--- config.mk ---
export PLATFORM = ihp-sg13g2
export DESIGN_NAME = activity_monitor
export DESIGN_NICKNAME = d
export VERILOG_FILES = /design/src/rtl/activity_monitor.sv
export SDC_FILE = /design/constraint.sdc
export NUM_CORES = 1
export LEC_CHECK = 0
export BUFFER_PORTS_ARGS = -buffer_cell sg13g2_buf_1
export CORE_UTILIZATION = 40
export DETAILED_ROUTE_END_ITERATION = 16
export GPL_ROUTABILITY_DRIVEN = 0
export GPL_TIMING_DRIVEN = 0
export MAX_ROUTING_LAYER = Metal4
export PLACE_DENSITY = 0.68
export SYNTH_ARGS = -nofsm -noshare
export SYNTH_HDL_FRONTEND = slang
export SYNTH_SLANG_ARGS = --single-unit
--- constraint.sdc ---
create_clock -name clk -period 1.25 [get_ports clk]
set_input_delay 0.0625 -clock clk [delete_from_list [all_inputs] [get_ports clk]]
set_output_delay 0.0625 -clock clk [all_outputs]
set_load 0.02 [all_outputs]
--- src/rtl/activity_monitor.sv ---
// activity_monitor
//   Merges masked per-source activity strobes into one stretched blink_en level
//   for the activity-LED blinker, with a saturating event counter and sticky
//   per-source flags for status readback.
//   Optional: define ACTMON_SYNC_EN to put a 2-flop synchronizer on every act_i bit,
//   which allows act_i to be asynchronous and adds 2 cycles to every act_i-related latency.
//
//   state     | meaning
//   ----------+---------------------------------------------------------------
//   ST_IDLE   | no recent activity, blink_en low, timer parked at HOLD
//   ST_ACTIVE | a masked source is active this cycle, timer held at HOLD
//   ST_HOLD   | activity stopped, timer counting down to 0 before IDLE

module activity_monitor #(
    parameter int unsigned NSRC  = 4,
    parameter logic [23:0] HOLD  = 24'h3F_FFFF,
    parameter int unsigned CNT_W = 16
) (
    input  logic             clk,
    input  logic             resetn,
    input  logic [NSRC-1:0]  act_i,
    input  logic [NSRC-1:0]  act_mask_i,
    input  logic             cnt_clr_i,
    output logic             blink_en,
    output logic [NSRC-1:0]  act_src_o,
    output logic [CNT_W-1:0] event_cnt_o
);

    typedef enum logic [1:0] {
        ST_IDLE   = 2'd0,
        ST_ACTIVE = 2'd1,
        ST_HOLD   = 2'd2
    } state_t;

    localparam logic [CNT_W-1:0] CNT_MAX = '1;

    state_t          state, state_nxt;
    logic [23:0]     timer, timer_nxt;
    logic [NSRC-1:0] act_s;
    logic [NSRC-1:0] act_q;
    logic            hit;
    logic            rise;

`ifdef ACTMON_SYNC_EN
    logic [NSRC-1:0] sync_q1, sync_q2;

    // Two-flop synchronizer so act_i may come from another clock domain.
    always_ff @(posedge clk or negedge resetn) begin
        if (!resetn) begin
            sync_q1 <= '0;
            sync_q2 <= '0;
        end else begin
            sync_q1 <= act_i;
            sync_q2 <= sync_q1;
        end
    end

    assign act_s = sync_q2;
`else
    assign act_s = act_i;
`endif

    assign hit  = |(act_s & act_mask_i);
    assign rise = |(act_s & ~act_q & act_mask_i);

    // Previous-cycle activity, unmasked, so a mask change never fakes a rising edge.
    always_ff @(posedge clk or negedge resetn) begin
        if (!resetn) act_q <= '0;
        else         act_q <= act_s;
    end

    // Next-state and hold-timer logic; timer==0 is tested before decrementing.
    always_comb begin
        state_nxt = state;
        timer_nxt = timer;
        case (state)
            ST_IDLE: begin
                timer_nxt = HOLD;
                if (hit) state_nxt = ST_ACTIVE;
            end
            ST_ACTIVE: begin
                timer_nxt = HOLD;
                if (!hit) state_nxt = ST_HOLD;
            end
            ST_HOLD: begin
                if (hit) begin
                    state_nxt = ST_ACTIVE;
                    timer_nxt = HOLD;
                end else if (timer == 24'd0) begin
                    state_nxt = ST_IDLE;
                end else begin
                    timer_nxt = timer - 24'd1;
                end
            end
            default: begin
                state_nxt = ST_IDLE;
                timer_nxt = HOLD;
            end
        endcase
    end

    // State, timer and the registered blink enable (high whenever not heading to IDLE).
    always_ff @(posedge clk or negedge resetn) begin
        if (!resetn) begin
            state    <= ST_IDLE;
            timer    <= HOLD;
            blink_en <= 1'b0;
        end else begin
            state    <= state_nxt;
            timer    <= timer_nxt;
            blink_en <= (state_nxt != ST_IDLE);
        end
    end

    // Sticky per-source flags for the current burst, wiped as the burst ends.
    always_ff @(posedge clk or negedge resetn) begin
        if (!resetn)                                     act_src_o <= '0;
        else if (state != ST_IDLE && state_nxt == ST_IDLE) act_src_o <= '0;
        else                                             act_src_o <= act_src_o | (act_s & act_mask_i);
    end

    // Saturating event counter; clear wins over a coincident rise.
    always_ff @(posedge clk or negedge resetn) begin
        if (!resetn)                          event_cnt_o <= '0;
        else if (cnt_clr_i)                   event_cnt_o <= '0;
        else if (rise && event_cnt_o != CNT_MAX) event_cnt_o <= event_cnt_o + 1'b1;
    end

endmodule
==> impl_metrics.ini, run 1 <==
[synthesis]
syn_avg_cell_area_sq_um = 17.2
synthCells = 270
syn_nets = 281
syn_area_sq_mm = 0.00465
synth_seq_cells = 51
synth.yosys.seq_area_share = 0.537
synth_warnings = 1
yosysUniqueCellTypes = 29
synth_flop_cell = dfrbpq_1

[cts]
cts_buffer_depth = 2
clkLatencyLatePin_ns = 0.23
cts_root_buffer = buf_4
numCtsBuffers = 9
cts_sinks = 51
cts_tree = done
cts_max_level = 3
clkTransAtPathRegs_ns = 0.05

[placement]
hpwl_mm = 6.01
io_buffers = 31
dp.cells = 317
dpl_worst_slack_ns = -0.168
placed_area_sq_mm = 0.00499

[timing]
slew-limit-headroom = 0.905
final.min_clock_period_ns = 1.22
fin_crit_sh = 0.980
hold_slack_ns = 0.0466
finalClockSkew_ns = 0.00731
max_freq_mhz = 816
tns_ns = 0
hold_viol_final = 0
worst_slack_ns = 0.0252
drv_fanout = 0
tightest_slew_ns = 0.238
rsz0062_at_grt = yes
setup_viol = 0
slew_violations = 0

[hold_path]
min_to = act_src_o[3]
min_delay_path_depth = 3
hp-start = act_i[3]
hold_class = in2reg

[route]
wl_per_cell_um = 23.4
avgViaCountPerCell = 6.22
drtAntennaViolNets = 0
wirelength_mm = 8.79
drt_iter0_markers = 127
dr_total_vias = 2337
drtPass1Iterations = 4
drc = 0

[finish]
area_delta_synth_final_pct = 21.9
drive_gt1_frac = 0.154
final_core_util = 0.498
nFillCells = 657
final_net_count = 384
postLayoutCellArea_sq_mm = 0.00567
diodes = 0
final_common_cell = buf_1
final_cell_mix = buf_1, nor2_1, dfrbpq_1
stdcell_count = 376

[global_route]
overflow = 0
grt_pass1_wl_mm = 13.8
busiest_layer = Metal2
grtUsagemetal4 = 0
globalRouteTotalUtil = 0.0815
grtUsagemetal2 = 0.151
antenna_found_initial = 0
grt_use_metal3 = 0.0907
grt_max_degree = 9
first_global_vias = 2277

[worst_setup_path]
crit_path_max_incr_delay_ns = 0.20
crit_family = simple AND/OR/NAND/NOR gates
reg2regPathDepth = 7
end_kind = flip-flop
worstPathCellList = and4_1 -> nand4_1 -> buf_1 -> nor3_2 -> buf_8 -> o21ai_1 -> a21o_1
arrival_ns = 1.34
start_kind = flip-flop
r2r_setup_slack_ns = 0.03
cpMaxStageDelayCell = dfrbpq_2
worstPathRequired_ns = 1.37
path_max_fanout = 8
timing.rr.start = timer[6]
path_buf_inv = 2
crit_type = reg2reg
r2r-end = blink_en

[floorplanning]
num_rows = 28
core_region_area_sq_mm = 0.0114
die_area_sq_mm = 0.0204
num_io_pins = 32
start_util = 0.408
die_x_um = 143
tap-cell-count = 0
die-height_um = 143

[power]
sw_frac_of_total = 0.160
leakagePower_nw = 382
power.total_mw = 3.11
switching_power_mw = 0.497
power.internal_mw = 2.61
powerDensity_mw_per_mm2 = 549
power.share.clock = 0.203
p_seq_frac = 0.735
comb_power_share = 0.062
vdd_drop_max_v = 0.00561

[job]
maxCapViolCount = 0

[outcome]
outcome = finished, final reports clean
sequential cells by signal (all words and copies together), names as in the netlist:
signal	flops
event_cnt_o	16
timer	24
state	2
blink_en	1
act_src_o	4
act_q	4
timing repair:
action | CTS | global route
endpoints found under the setup margin | 27 | 38
gates resized for setup | 12 | 31
pin swaps | 6 | 21
hold endpoints to repair | 4 | 0
setup buffers | 11 | 30
hold buffers | 4 | 0
worst register-to-register path, delay by kind of cell, from the launching register on:
| family | cells | stage delay [ns] |
|---|---|---|
| AO/OA/AOI/OAI | 2 | 0.18 |
| flip-flops | 1 | 0.20 |
| buffers and inverters | 2 | 0.24 |
| AND/OR/NAND/NOR | 3 | 0.49 |
how the worst max path moves through the flow:
stage | start | end | slack [ns] | cells past startpoint
2_1_floorplan | event_cnt_o[7] | event_cnt_o[1] | 0.02 | 5
3_3_place_gp | resetn | act_q[1] | -0.33 | 1
3_5_place_dp | state[1] | timer[9] | -0.17 | 7
4_1_cts | state[1] | timer[9] | 0.002 | 7
5_1_grt | event_cnt_o[6] | event_cnt_o[8] | -0.04 | 7
6_report | timer[6] | blink_en | 0.03 | 7
final cells by class:
| type | count | area [sq um] | share of cell area |
|---|---|---|---|
| timing repair buffer | 92 | 767 | 0.135 |
| buffer | 8 | 63.5 | 0.0112 |
| inverter | 8 | 43.5 | 0.00768 |
| sequential | 51 | 2530 | 0.447 |
| clock buffer | 9 | 131 | 0.0231 |
| clock inverter | 5 | 27.2 | 0.00480 |
| multi-input combinational | 203 | 2100 | 0.371 |
power by group through the flow:
stage / registers [mW] / clock network, mW / logic, mW
after global routing: 2.29 / 0.713 / 0.213
final: 2.29 / 0.631 / 0.193
after floorplan: 2.34 / 0 / 0.0659
after detailed placement: 2.31 / 0 / 0.180
after global placement: 2.32 / 0 / 0.166
after CTS: 2.28 / 0.652 / 0.189
synth_stat cells, drive strengths merged, types with 4 or more instances:
| cell type | instances | area (sq um) |
|---|---|---|
| nand2b | 5 | 45.4 |
| nor2b | 8 | 72.6 |
| nand3 | 17 | 154 |
| xnor2 | 10 | 145 |
| a21oi | 26 | 252 |
| nor3 | 11 | 114 |
| and4 | 7 | 102 |
| and3 | 4 | 50.8 |
| or3 | 6 | 76.2 |
| nor4 | 8 | 98.0 |
| and2 | 7 | 63.5 |
| buf | 8 | 58.1 |
| nand4 | 11 | 120 |
| dfrbpq | 51 | 2500 |
| nand2 | 14 | 102 |
| nor2 | 37 | 269 |
| inv | 8 | 43.5 |
| mux2 | 5 | 90.7 |
| nand3b | 6 | 76.2 |
| o21ai | 12 | 109 |
cell families (layout without fill, tap and decap cells):
logic type	count (synthesis)	count (layout)	synth area share
DFF	51	51	0.537
AOI/OAI and AO/OA	43	43	0.0909
buffers and inverters	16	122	0.0219
and+or+nand+nor	144	144	0.296
xor gates and xnor gates	11	11	0.0343
muxes	5	5	0.0195
per-layer routing:
layer,wire length (um),share of wire
Metal2,4730,0.54
Metal3,3810,0.43
Metal5,0,0
Metal4,240,0.027
Power figures use the tool's default switching activity.
==> run 2, diff against run 1 <==
Settings changed: PLACE_DENSITY 0.68 to unset, PLACE_DENSITY_LB_ADDON set to 0.12.
==> impl_metrics.ini, run 2 (synthesis gave the netlist of run 1 again) <==
[finish]
nFillCells = 682
final_net_count = 367
seqCellArea_sq_mm = 0.00252
largest_reg_flops = 24
drive_gt1_frac = 0.136
largest-register = timer
final_cell_mix = buf_1, dfrbpq_1, nor2_1
diodes = 0
final_core_util = 0.485
area_delta_synth_final_pct = 18.7
multi_input_area_sq_mm = 0.00208
top_regs = timer x24, event_cnt_o x16
final_common_cell = buf_1

[timing]
drv_fanout = 0
rsz0062_at_grt = yes
tightest_slew_ns = 0.248
slew_violations = 0
setup_viol = 0
hold_slack_ns = 0.0467
fin_crit_sh = 0.987
slew-limit-headroom = 0.901
finalClockSkew_ns = 0.00958
tns_ns = 0
hold_viol_final = 0
max_freq_mhz = 811
final.min_clock_period_ns = 1.23

[worst_setup_path]
worstPathCellList = and4_1 -> nand4_1 -> buf_2 -> nor3_2 -> nand4_1 -> a21oi_1
crit_type = reg2reg
crit_top_cell = nand4_1
end_kind = flip-flop
start_kind = flip-flop
crit_path_max_incr_delay_ns = 0.21
arrival_ns = 1.35
worstPathRequired_ns = 1.36
path_max_fanout = 5
cpMaxStageDelayCell = dfrbpq_2

[global_route]
grt_use_metal3 = 0.0960
grt_pass1_wl_mm = 13.6
first_global_vias = 2270
antenna_found_initial = 0
overflow = 0
grtUsagemetal4 = 0
globalRouteTotalUtil = 0.0814
busiest_layer = Metal2
grtUsagemetal2 = 0.144
grt_max_degree = 9

[cts]
numCtsBuffers = 9
cts_sinks = 51
clkLatencyLatePin_ns = 0.24
clkTransAtPathRegs_ns = 0.05
cts_tree = done
cts_max_level = 3
cts_root_buffer = buf_4
cts_buffer_depth = 2

[hold_path]
hold_class = in2reg

[placement]
hpwl_mm = 5.90
io_buffers = 31

[route]
drtAntennaViolNets = 0
dr_total_vias = 2231
drc = 0
avgViaCountPerCell = 6.21
wirelength_mm = 8.48
wl_per_cell_um = 23.6
drtPass1Iterations = 4
drt_iter0_markers = 128

[floorplanning]
die_area_sq_mm = 0.0204
start_util = 0.408
tap-cell-count = 0
die-height_um = 143
die_x_um = 143
num_rows = 28
core_region_area_sq_mm = 0.0114
num_io_pins = 32

[outcome]
outcome = finished, final reports clean

[power]
vdd_drop_max_v = 0.00512
power.total_mw = 3.12
leakagePower_nw = 386
powerDensity_mw_per_mm2 = 565

[job]
maxCapViolCount = 0
[run 2: cell types whose count changed in the layout (fill, tap and decap cells not counted), sizes merged]
cell	previous run	this run
buf	105	88
[run 2: worst max-delay path, delay by kind of cell, from the launching register on]
family / cells / cell delay, ns
DFF: 1 / 0.21
AOI/OAI and AO/OA: 1 / 0.08
buffers and inverters: 1 / 0.14
and+or+nand+nor: 4 / 0.67
[run 2: area by class of cell]
class                           instances  area share
Buffer                                  8      0.0115
Clock inverter                          5     0.00493
Timing Repair Buffer                   75       0.117
Sequential cell                        51       0.457
Clock buffer                            9      0.0237
Multi-Input combinational cell        203       0.378
Inverter                                8     0.00789
[run 2: report_power, final]
group	switching (mW)	total (mW)	internal, mW
registers	0.0203	2.28	2.26
logic	0.120	0.191	0.0712
clock network	0.370	0.648	0.278
total	0.510	3.12	2.61
[run 2: per-layer routing]
| metal | wire [um] | share of wire |
|---|---|---|
| Metal2 | 4420 | 0.52 |
| Metal3 | 3840 | 0.45 |
| Metal4 | 227 | 0.027 |
| Metal5 | 0 | 0 |
[run 2: metrics by stage]
step | setup slack (ns) | std cells | cell area, sq um
6_report | 0.0164 | 359 | 5520
5_1_grt | -0.0751 | 359 | 5520
4_1_cts | 0.00728 | 344 | 5340
3_5_place_dp | -0.181 | 317 | 4990
3_3_place_gp | -0.364 | 301 | 4870
2_1_floorplan | 0.0184 | 270 | 4650
[run 2: worst paths after layout]
kind / slack [ns] / cells past startpoint / start / to
min reg2reg: 0.29 / 2 / act_src_o[0] / act_src_o[0]
max in group asynchronous: 0.63 / 4 / resetn / act_src_o[0]
min in group asynchronous: 0.17 / 2 / resetn / timer[9]
min: 0.05 / 3 / act_i[2] / act_src_o[2]
max reg2reg: 0.02 / 6 / timer[6] / timer[22]
max: 0.02 / 6 / timer[6] / timer[22]
[run 2: what timing repair did]
action / 4_1_cts / 5_1_grt
endpoints found under the hold margin: 4 / 0
endpoints found under the setup margin: 29 / 35
setup buffers: 9 / 15
gates resized for setup: 14 / 20
pin swaps: 6 / 14
hold buffers: 4 / 0
